$ cat config.mk
export PLATFORM = asap7
export DESIGN_NAME = piso_reg
export DESIGN_NICKNAME = d
export VERILOG_FILES = /design/src/rtl/piso_reg_pkg.sv /design/src/rtl/piso_hold_buf.sv /design/src/rtl/piso_reg.sv
export SDC_FILE = /design/constraint.sdc
export NUM_CORES = 1
export LEC_CHECK = 0
export BUFFER_PORTS_ARGS = -buffer_cell BUFx4_ASAP7_75t_R
export CAP_MARGIN = 25
export CORE_MARGIN = 1
export CORE_UTILIZATION = 55
export CORNER = WC
export CTS_BUF_LIST = BUFx8_ASAP7_75t_R
export DETAILED_ROUTE_END_ITERATION = 6
export HOLD_SLACK_MARGIN = 5.0
export PLACE_DENSITY = 0.8
export SLEW_MARGIN = 20
export SYNTH_ARGS = -nofsm -noshare
export SYNTH_HDL_FRONTEND = slang
export SYNTH_SLANG_ARGS = --single-unit
$ cat constraint.sdc
# times in ps, capacitances in fF
create_clock -name clk -period 624 [get_ports clk]
set_input_delay 124.8 -clock clk [delete_from_list [all_inputs] [get_ports clk]]
set_output_delay 124.8 -clock clk [all_outputs]
set_load 1 [all_outputs]
$ cat src/rtl/piso_reg_pkg.sv
// Shared definitions for the piso_reg serializer: FSM state encoding.
package piso_reg_pkg;

  typedef enum logic {
    S_IDLE  = 1'b0,
    S_SHIFT = 1'b1
  } state_e;

endpackage : piso_reg_pkg

$ cat src/rtl/piso_hold_buf.sv
// One-word holding buffer that lets the next word wait while the current one shifts out.
module piso_hold_buf #(
  parameter int width = 8
) (
  input  logic             clk,
  input  logic             reset,
  input  logic             wr_i,
  input  logic             rd_i,
  input  logic [width-1:0] data_i,
  output logic [width-1:0] data_o,
  output logic             full_o
);

  logic [width-1:0] data_q, data_d;
  logic             full_q, full_d;

  always_comb begin
    data_d = data_q;
    full_d = full_q;
    if (wr_i) begin
      data_d = data_i;
      full_d = 1'b1;
    end else if (rd_i) begin
      full_d = 1'b0;
    end
  end

  // NOTE: the stored word is cleared on reset as well, so a stale word can never resurface.
  always_ff @(posedge clk or posedge reset) begin
    if (reset) begin
      data_q <= '0;
      full_q <= 1'b0;
    end else begin
      data_q <= data_d;
      full_q <= full_d;
    end
  end

  assign data_o = data_q;
  assign full_o = full_q;

endmodule : piso_hold_buf

$ cat src/rtl/piso_reg.sv
// Parallel-in serial-out serializer with valid/last strobes and a one-word hold buffer.
module piso_reg
  import piso_reg_pkg::*;
#(
  parameter int width     = 8,
  parameter bit MSB_FIRST = 1'b1
) (
  input  logic             clk,
  input  logic             reset,
  input  logic             load,
  input  logic [width-1:0] data_in,
  output logic             ready,
  output logic             serial_out,
  output logic             serial_valid,
  output logic             last,
  output logic             busy
);

  localparam int            CW      = $clog2(width);
  localparam logic [CW-1:0] CNT_MAX = CW'(width - 1);

  state_e           state_q, state_d;
  logic [width-1:0] sr_q, sr_d, sr_shift;
  logic [CW-1:0]    cnt_q, cnt_d;
  logic             last_q, last_d;
  logic             busy_q, busy_d;

  logic             accept;
  logic             hold_wr, hold_rd, hold_full, hold_full_next;
  logic [width-1:0] hold_data;

  assign ready  = ~hold_full;
  assign accept = load & ready;

  piso_hold_buf #(.width(width)) u_hold_buf (
    .clk    (clk),
    .reset  (reset),
    .wr_i   (hold_wr),
    .rd_i   (hold_rd),
    .data_i (data_in),
    .data_o (hold_data),
    .full_o (hold_full)
  );

  assign sr_shift = MSB_FIRST ? {sr_q[width-2:0], 1'b0} : {1'b0, sr_q[width-1:1]};

  // NOTE: every signal gets its default first, so no path through the case infers a latch.
  always_comb begin
    state_d = state_q;
    sr_d    = sr_q;
    cnt_d   = cnt_q;
    hold_wr = 1'b0;
    hold_rd = 1'b0;
    case (state_q)
      S_IDLE: begin
        if (accept) begin
          sr_d    = data_in;
          cnt_d   = CNT_MAX;
          state_d = S_SHIFT;
        end
      end
      S_SHIFT: begin
        if (cnt_q != '0) begin
          sr_d    = sr_shift;
          cnt_d   = cnt_q - CW'(1);
          hold_wr = accept;
        end else if (hold_full) begin
          sr_d    = hold_data;
          cnt_d   = CNT_MAX;
          hold_rd = 1'b1;
        end else if (accept) begin
          sr_d  = data_in;
          cnt_d = CNT_MAX;
        end else begin
          // Clearing the shift reg keeps serial_out at 0 while idle.
          sr_d    = '0;
          cnt_d   = '0;
          state_d = S_IDLE;
        end
      end
      default: state_d = S_IDLE;
    endcase
  end

  assign hold_full_next = hold_wr | (hold_full & ~hold_rd);
  assign last_d         = (state_d == S_SHIFT) && (cnt_d == '0);
  assign busy_d         = (state_d == S_SHIFT) | hold_full_next;

  // NOTE: non-blocking assignments so all state updates see the pre-edge values.
  always_ff @(posedge clk or posedge reset) begin
    if (reset) begin
      state_q <= S_IDLE;
      sr_q    <= '0;
      cnt_q   <= '0;
      last_q  <= 1'b0;
      busy_q  <= 1'b0;
    end else begin
      state_q <= state_d;
      sr_q    <= sr_d;
      cnt_q   <= cnt_d;
      last_q  <= last_d;
      busy_q  <= busy_d;
    end
  end

  assign serial_valid = (state_q == S_SHIFT);
  assign serial_out   = MSB_FIRST ? sr_q[width-1] : sr_q[0];
  assign last         = last_q;
  assign busy         = busy_q;

endmodule : piso_reg

==> summary.txt, run 1 <==
Outcome
  – Status: finished clean

STA
  – Slew Limit Fails: 0
  – Max Fclk: 2200 MHz
  – TNS Setup: 0 ps
  – Tcrit/Tclk final: 72.9%
  – RSZ-0062 raised after global routing: false
  – Clock Skews: between 3 and 4 ps
  – Fin. Hold Viols: 0
  – Final setup violation count: 0
  – Final Critical Period: between 400 and 500 ps
  – Worst-margin pin slew: 229 ps
  – Slew headroom: between 20 and 30%
  – Final setup margin: 169 ps

Global routing
  – First-pass GRT wire length: ~560 um
  – GRT overflow: 0
  – Vias in the first global route: around 1.3k
  – Pin count of the biggest net entering global routing: 19
  – GR Util All Layers: 6.61%

Logic synthesis
  – Ys flop type: DFFASRHQNx1
  – Synthesized instance count: about 140
  – Most common cell in the synthesized netlist: DFFASRHQNx1
  – #FFs+latches synth: 23
  – YS warnings: 1
  – Seq/Total Area, Yosys: between 40% and 50%
  – Synth cell count leaders: DFFASRHQNx1, INVx1, NAND2x1
  – Leading area contributor after synthesis: DFFASRHQNx1
  – Synth top area share: between 40 and 50%
  – Dominant cells by area after synthesis: DFFASRHQNx1, AOI22x1, OA211x2
  – Syn Std Cell Area: just over 20 um^2
  – Syn avg cell area: between 0.1 and 0.15 um^2
  – Unique masters post-synth: 23
  – Share of flip-flops with an asynchronous set or reset: 100%

Placement
  – Worst Setup Slack post-DPL: 160 ps
  – DPL Wire Length: between 200 and 250 um
  – Input/output buffers: 15
  – Cells after DPL: between 200 and 250
  – RD Place Congestion: about 0.47

Routing
  – DR vias: 1,314
  – Routed Antenna Nets: 0
  – Vias per cell: 6.14
  – Starting DRT DRC Count: 39
  – Drt wl/cell: ~1.5 um
  – Initial DRT Pass Iterations: 3
  – Residual DRC: 0
  – Post-Route WL: 326 um

Final layout
  – # fillers: about 190
  – Fin cells: 214
  – Ant diodes: 0
  – Total Nets Final: 182
  – Layout cell share with drive strength beyond 1: about a third
  – Final Core Density: approximately 64%
  – Synth-to-Final Area Change: 14.1%

Worst setup path
  – R2R Path Start: cnt_q[2]
  – Crit path launch: serial_valid
  – Setup Crit Path Kind: register to output pin
  – Worst flop-to-flop path endpoint: u_hold_buf.data_o[4]
  – Worst Path Arrival: 330 ps
  – Reg2reg setup slack: around 180 ps
  – Cells on worst reg2reg path: 3
  – Endpoint type of the worst setup path: output pin
  – Worst EP required: about 500 ps
  – Crit-path max FO: 11
  – Type of origin of the critical path: register

Worst hold path
  – Min-Delay Path Class: register to register
  – Hold_sp: sr_q[5]
  – Hold depth: 1
  – WHS Endpoint: sr_q[5]

Run
  – Max cap viols: 0

Floorplan
  – Die area: between 60 and 70 um^2
  – Top Ports: 16
  – Initial Util: roughly 56%
  – DIE HEIGHT: 8.05 um
  – Core Area: about 36 um^2
  – Core Rows: 22
  – Die width: between 8 and 9 um

Pwr
  – Worst VDD drop: approximately 2600 uV
  – PD cells: about 8400 nW/um^2
  – Pleak: around 210 nW

Clock network
  – # resized after CTS: 0
  – Root Buffer: BUFx8
  – Clock buffer depth: 2
  – Clock-pin slew on the worst setup and hold paths: 24 ps
  – H-tree lvl count: 1
  – TritonCTS clock tree: done
  – Clock Sinks: 23
  – Skew-Pair Late Insertion Delay: ~65 ps
  – Post-CTS Hold Fix Bufs: 0
  – Setup Fix Bufs, Post-CTS: 0
  – Total CTS buffers: 3
-- cell type report --
cell class              instances  area, um^2  share of cell area (%)
clock buffers                   3       0.525                    2.29
clock inverters                 1      0.0583                   0.254
inverters                      16       0.700                    3.05
multi-input cells              86        8.89                    38.8
flip-flops and latches         23        8.72                    38.0
well taps                      44        1.28                    5.59
tie cells                      23        1.01                    4.39
repair buffers                 18        1.75                    7.63
-- layout by cell type, fill, tap and decap left out, drive strengths merged --
cell       instances
AND2               9
AND3               4
AO21               6
AO221              1
AO32               1
AOI22              8
BUF               21
DFFASRHQN         23
INV               17
NAND2             11
NAND3              1
NOR2               5
OA21               9
OA211              9
OAI21              7
OR2                6
OR3                8
TIEHI             23
XNOR2              1
-- where the power goes --
| part | switching [mW] | internal, mW | total (mW) |
|---|---|---|---|
| Sequential | 0.0160 | 0.0584 | 0.0744 |
| Combinational | 0.0403 | 0.0532 | 0.0936 |
| Clock | 0.0107 | 0.0132 | 0.0239 |
| Total | 0.0670 | 0.125 | 0.192 |
-- worst max-delay path by stage --
| stage | end | slack [ps] | cells after the start |
|---|---|---|---|
| 3_3_place_gp | u_hold_buf.data_o[2] | 164 | 4 |
| 4_1_cts | serial_valid | 170 | 2 |
| 2_1_floorplan | u_hold_buf.data_o[5] | 273 | 7 |
| 3_5_place_dp | u_hold_buf.data_o[5] | 160 | 4 |
| 6_report | serial_valid | 169 | 2 |
| 5_1_grt | serial_valid | 157 | 2 |
-- routing by layer --
| metal | vias up | track usage [%] | wire, um |
|---|---|---|---|
| M7 | - | 0 | 0 |
| M6 | 0 | 0 | 0 |
| M5 | 0 | 1.72 | 8 |
| M4 | 11 | 2.08 | 35 |
| M3 | 78 | 14.3 | 171 |
| M2 | 725 | 13.9 | 111 |
| M1 | 500 | - | - |
-- registers in the layout, summed over array words and instances (netlist names) --
| name | cells |
|---|---|
| busy | 1 |
| u_hold_buf.full_o | 1 |
| u_hold_buf.data_o | 8 |
| serial_valid | 1 |
| cnt_q | 3 |
| sr_q | 8 |
| last | 1 |
-- critical path, cell delays in order, from the launching register on --
cell and delay (ps):
DFFASRHQNx1 147, INVx1 60, BUFx4 58
-- metrics by stage --
| stage | cell area, um^2 | hold WS (ps) | total power, mW |
|---|---|---|---|
| 3_3_place_gp | 22.4 | 82.2 | 0.166 |
| 3_5_place_dp | 22.4 | 83.7 | 0.169 |
| 2_1_floorplan | 21.1 | 79.2 | 0.168 |
| 5_1_grt | 22.9 | 85.4 | 0.199 |
| 4_1_cts | 22.9 | 83.5 | 0.192 |
| 6_report | 22.9 | 82.8 | 0.192 |
-- cells by family (layout without fill, tap and decap cells) --
kind of cell	Yosys count	count (layout)	share of synthesized area [%]
other	1	23	0.218
flip-flops	23	23	43.4
XOR/XNOR	1	1	0.798
buffers and inverters	28	38	12.2
AO/OA/AOI/OAI	41	41	23.6
AND/OR/NAND/NOR	44	44	19.9
(Power assumes the default switching activity.)
==> run 2, diff against run 1 <==
==> constraint.sdc (replaced) <==
# times in ps, capacitances in fF
create_clock -name clk -period 420 [get_ports clk]
set_input_delay 84 -clock clk [delete_from_list [all_inputs] [get_ports clk]]
set_output_delay 84 -clock clk [all_outputs]
set_load 1 [all_outputs]
==> run 2 against run 1 <==
Compared with the run above: power grew 54%; die area unchanged; critical path depth grew 1; highest routed layer unchanged; via count up 1.2%; clock-buffer cell count stayed put; core utilization is 2.2 points higher; sequential share of layout area shrank 1.2 points; final area up 3.4%; register-to-register slack got worse by 140 ps; largest cell class unchanged.
==> summary.txt, run 2 (synthesized netlist as in run 1, its figures left out) <==
Floorplan
  – DIE HEIGHT: between 8 and 9 um
  – Die width: 8.05 um
  – Initial Util: a little under three fifths
  – Die area: approximately 65 um^2
  – Top Ports: 16
  – Core Rows: 22
  – Core Area: approximately 36 um^2

Routing
  – Starting DRT DRC Count: 88
  – M3 WL: 170 um
  – Routed Antenna Nets: 0
  – DR vias: 1,330
  – Vias per cell: a little under 6
  – Residual DRC: 0
  – Drt wl/cell: around 1.5 um
  – Post-Route WL: ~330 um
  – Initial DRT Pass Iterations: 2
  – Wire length on M2: around 130 um
  – WL M4: 26 um

Worst setup path
  – Setup Crit Path Kind: register to output pin
  – CP Cell Sequence: BUFx2 -> BUFx2 -> BUFx4
  – Reg2reg setup slack: ~36 ps
  – R2R Path Start: u_hold_buf.full_o
  – Critical Path End: ready
  – CP max-delay cell: DFFASRHQNx1
  – Cells on worst reg2reg path: 5
  – Worst EP required: ~340 ps
  – Crit path launch: u_hold_buf.full_o
  – Endpoint type of the worst setup path: output pin
  – Worst Path Arrival: between 300 and 400 ps
  – Crit-path max FO: 6
  – Type of origin of the critical path: register
  – Crit-path most repeated cell: BUFx2
  – Max stage delay on crit path: roughly 100 ps
  – Worst flop-to-flop path endpoint: sr_q[0]

Pwr
  – Power Internal: between 150 and 200 uW
  – P_sw: between 100 and 150 uW
  – Pleak: about 220 nW
  – Comb power frac: a little over half
  – Clock share of power: 11.9%
  – PnR Total Power: around 290 uW
  – PD cells: approximately 12,000 nW/um^2
  – Seq pwr share: about a third
  – Sw Ratio: between 30% and 40%
  – Worst VDD drop: roughly 4000 uV

STA
  – Final Critical Period: 391 ps
  – Slew Limit Fails: 0
  – Clock Skews: approximately 2.5 ps
  – Final hold slack: approximately 67 ps
  – TNS Setup: 0 ps
  – Final setup margin: 28.6 ps
  – Final setup violation count: 0
  – Max Fclk: ~2600 MHz
  – Fin. Hold Viols: 0
  – Worst-margin pin slew: ~160 ps
  – RSZ-0062 raised after global routing: false
  – Slew headroom: 51.3%
  – Tcrit/Tclk final: a little over 90%

Global routing
  – GR Util All Layers: under 10%
  – GRT overflow: 0
  – Pin count of the biggest net entering global routing: 18
  – Vias in the first global route: 1,263
  – First-pass GRT wire length: ~560 um

Clock network
  – TritonCTS clock tree: done
  – Clock-pin slew on the worst setup and hold paths: around 24 ps
  – H-tree lvl count: 1
  – Clock Sinks: 23
  – Skew-Pair Late Insertion Delay: approximately 64 ps
  – Total CTS buffers: 3
  – Post-CTS Hold Fix Bufs: 0
  – Clock buffer depth: 2
  – Root Buffer: BUFx8

Final layout
  – Layout cell share with drive strength beyond 1: a little under two fifths
  – Synth-to-Final Area Change: 17.9%
  – Total Nets Final: between 150 and 200
  – Ant diodes: 0
  – Sequential cell area: just under 9 um^2
  – # fillers: approximately 180
  – Final Core Density: 66.6%
  – Most frequent cells in the layout: DFFASRHQNx1, TIEHIx1, INVx1, BUFx4, NAND2x1
  – Fin area: 23.7 um^2
  – Fin cells: about 220
  – Multi-input logic area: between 8 and 9 um^2

Worst hold path
  – Min-Delay Path Class: input port to register
  – Hold_sp: data_in[0]

Placement
  – Worst Setup Slack post-DPL: ~43 ps
  – Cells after DPL: roughly 220
  – DPL Wire Length: 259 um
  – Input/output buffers: 15
  – Dpl cell area: 23.0 um^2
  – RD Place Congestion: between 0.4 and 0.5

Run
  – Max cap viols: 0

Outcome
  – Status: finished clean
run 2: cell count changes in the layout (fill, tap and decap cells not counted):
cell    previous run  this run
BUFx6f             0         1
BUFx2              3         8
BUFx3              0         3
run 2: how the worst min path moves through the flow:
stage,end,slack [ps],cells past startpoint
2_1_floorplan,sr_q[1],79,1
3_3_place_gp,sr_q[3],83,1
3_5_place_dp,sr_q[4],83,1
4_1_cts,u_hold_buf.data_o[0],66,2
5_1_grt,u_hold_buf.data_o[0],66,2
6_report,u_hold_buf.data_o[0],67,2
run 2: power groups by stage:
stage	clock network, mW	registers [mW]	logic (mW)
global placement	0	0.103	0.152
CTS	0.0355	0.103	0.155
finish	0.0351	0.102	0.158
detailed placement	0	0.104	0.155
global route	0.0370	0.103	0.165
floorplan	0	0.101	0.149
run 2: layer usage:
metal	track usage (%)	vias up	part of all wire, %
M1	-	518	-
M4	2.08	10	7.9
M7	0	-	0
M5	1.52	0	2.4
M6	0	0	0
M3	12.7	62	51
M2	16.2	740	38
run 2: area by class of cell:
type,count,share of cell area [%]
inverter,16,2.95
clock inverter,1,0.246
timing repair buffer,27,10.6
tap,44,5.41
clock buffer,3,2.21
sequential,23,36.8
tie,23,4.24
multi-input combinational,86,37.5
run 2: worst max-delay path, delay by kind of cell, from the launching register on:
family,cells,cell delay (ps)
flip-flops,1,100
buffers and inverters,3,142
run 2: what timing repair did:
action | 4_1_cts | 5_1_grt
setup buffers | 0 | 1
endpoints found under the setup margin | 0 | 1
resized for setup | 0 | 0
==> run 3, diff against run 2 <==
--- a/config.mk
+++ b/config.mk
@@ -5,6 +5,7 @@
 export SDC_FILE = /design/constraint.sdc
 export NUM_CORES = 1
 export LEC_CHECK = 0
+export ABC_AREA = 1
 export BUFFER_PORTS_ARGS = -buffer_cell BUFx4_ASAP7_75t_R
 export CAP_MARGIN = 25
 export CORE_MARGIN = 1
==> run 3 against run 2 <==
Compared with the run above: non-clock buffer count fell by 5; synthesized area rose by 2.3%; final cell count rose by 1.8%; synthesized cell count rose by 2.9%; critical path depth fell by 1; combinational power fell by 8%; clock-buffer cell count did not move; wire length rose by 0.91%; highest routed layer unchanged.
==> summary.txt, run 3 <==
Logic synthesis
  – Share of flip-flops with an asynchronous set or reset: 100%
  – Synth top area share: 42.4%
  – YS warnings: 1
  – Leading area contributor after synthesis: DFFASRHQNx1
  – Dominant cells by area after synthesis: DFFASRHQNx1, AOI21x1, OAI21x1
  – Synth cell count leaders: DFFASRHQNx1, INVx1, AOI21x1
  – Seq/Total Area, Yosys: a little over two fifths
  – Synthesized instance count: around 140
  – Syn Std Cell Area: roughly 21 um^2
  – Syn avg cell area: 0.145 um^2
  – Unique masters post-synth: 27
  – Most common cell in the synthesized netlist: DFFASRHQNx1
  – #FFs+latches synth: 23
  – Ys flop type: DFFASRHQNx1

Clock network
  – Total CTS buffers: 3
  – Skew-Pair Late Insertion Delay: between 60 and 70 ps
  – Root Buffer: BUFx8
  – Post-CTS Hold Fix Bufs: 0
  – H-tree lvl count: 1
  – Clock Sinks: 23
  – # resized after CTS: 0
  – Clock-pin slew on the worst setup and hold paths: 26 ps
  – Setup Fix Bufs, Post-CTS: 0
  – TritonCTS clock tree: done
  – Clock buffer depth: 2

Routing
  – Starting DRT DRC Count: 30
  – Drt wl/cell: between 1 and 1.5 um
  – Residual DRC: 0
  – Routed Antenna Nets: 0
  – DR vias: about 1.4k
  – Post-Route WL: 334 um
  – Initial DRT Pass Iterations: 2
  – Vias per cell: approximately 6.1

Worst setup path
  – CP max-delay cell: DFFASRHQNx1
  – Worst EP required: between 300 and 400 ps
  – Setup Crit Path Kind: register to output pin
  – Max stage delay on crit path: 136 ps
  – Cells on worst reg2reg path: 5
  – Worst Path Arrival: ~300 ps
  – Type of origin of the critical path: register
  – Worst flop-to-flop path endpoint: u_hold_buf.data_o[5]
  – Crit-path max FO: 5
  – Endpoint type of the worst setup path: output pin
  – Reg2reg setup slack: ~44 ps
  – R2R Path Start: cnt_q[1]
  – Crit path launch: serial_valid
  – CP Cell Sequence: INVx2 -> BUFx4

STA
  – Final hold slack: around 64 ps
  – Slew headroom: between 50 and 60%
  – Worst-margin pin slew: between 150 and 200 ps
  – Final Critical Period: approximately 380 ps
  – Fin. Hold Viols: 0
  – RSZ-0062 raised after global routing: false
  – Final setup violation count: 0
  – Slew Limit Fails: 0
  – Tcrit/Tclk final: around 91%
  – TNS Setup: 0 ps
  – Max Fclk: about 2600 MHz
  – Clock Skews: 3.43 ps

Final layout
  – Synth-to-Final Area Change: 19.9%
  – Total Nets Final: 195
  – Final Core Density: between 60% and 70%
  – Layout cell share with drive strength beyond 1: between 20% and 30%
  – Fin area: roughly 25 um^2
  – Ant diodes: 0
  – Most frequent cells in the layout: DFFASRHQNx1, TIEHIx1, INVx1, AOI21x1, BUFx4

Floorplan
  – Die width: approximately 8.1 um
  – Die area: 65.9 um^2
  – Core Rows: 22
  – DIE HEIGHT: just over 8 um
  – Core Area: roughly 36 um^2
  – Top Ports: 16
  – Initial Util: between 50 and 60%

Placement
  – Dpl cell area: 24.1 um^2
  – Input/output buffers: 15
  – RD Place Congestion: 0.468
  – DPL Wire Length: around 260 um

Run
  – Max cap viols: 0

Pwr
  – Worst VDD drop: 3510 uV
  – PD cells: around 11,000 nW/um^2
  – Pleak: approximately 230 nW

Worst hold path
  – WHS Endpoint: u_hold_buf.data_o[3]
  – Hold depth: 3
  – Hold_sp: data_in[3]
  – Min-Delay Path Class: input port to register

Global routing
  – Vias in the first global route: 1,348
  – Pin count of the biggest net entering global routing: 15
  – GRT overflow: 0
  – First-pass GRT wire length: 576 um
  – GR Util All Layers: 6.77%

Outcome
  – Status: finished clean
## run 3: logic make-up (layout without fill, tap and decap cells)
kind of cell	count (synthesis)	after routing	share of synthesized area, %
simple gates	31	31	15.6
flops	23	23	42.4
buf+inv	30	49	9.71
compound gates	56	56	31.3
xor+xnor	1	1	0.780
other cells	1	23	0.213
## run 3: power breakdown
group          internal (mW)  switching, mW
Sequential            0.0811         0.0198
Combinational         0.0622         0.0827
Clock                 0.0195         0.0161
## run 3: layout make-up
| class | count | area [um^2] |
|---|---|---|
| timing repair buffer | 22 | 2.07 |
| tap | 44 | 1.28 |
| clock inverter | 1 | 0.0583 |
| fill | 213 | 11.3 |
| multi-input combinational | 88 | 9.81 |
| sequential | 23 | 8.72 |
| tie | 23 | 1.01 |
| clock buffer | 3 | 0.525 |
| inverter | 23 | 1.20 |
## run 3: how the worst max path moves through the flow
stage / end / slack, ps / cells past startpoint
2_1_floorplan: sr_q[1] / 76 / 6
3_3_place_gp: u_hold_buf.data_o[4] / 51 / 5
3_5_place_dp: u_hold_buf.data_o[5] / 42 / 5
4_1_cts: serial_valid / 38 / 2
5_1_grt: u_hold_buf.data_o[6] / 29 / 5
6_report: serial_valid / 38 / 2
## run 3: routing by layer
| metal | wire, um | track usage, % |
|---|---|---|
| M2 | 130 | 14.9 |
| M4 | 17 | 1.31 |
| M6 | 0 | 0 |
| M3 | 173 | 14.0 |
| M5 | 12 | 2.88 |
| M7 | 0 | 0 |
## run 3: per-stage QoR
stage	power, mW	worst slack, ps	cells
detailed placement	0.247	42.1	223
floorplan	0.231	76.4	164
global route	0.292	29.5	227
CTS	0.283	38.1	227
global placement	0.245	51.0	223
finish	0.282	37.9	227
## run 3: worst max-delay path: cells and delay by family (launching register included)
family | cells | cell delay, ps
flip-flops | 1 | 136
buffers and inverters | 2 | 96
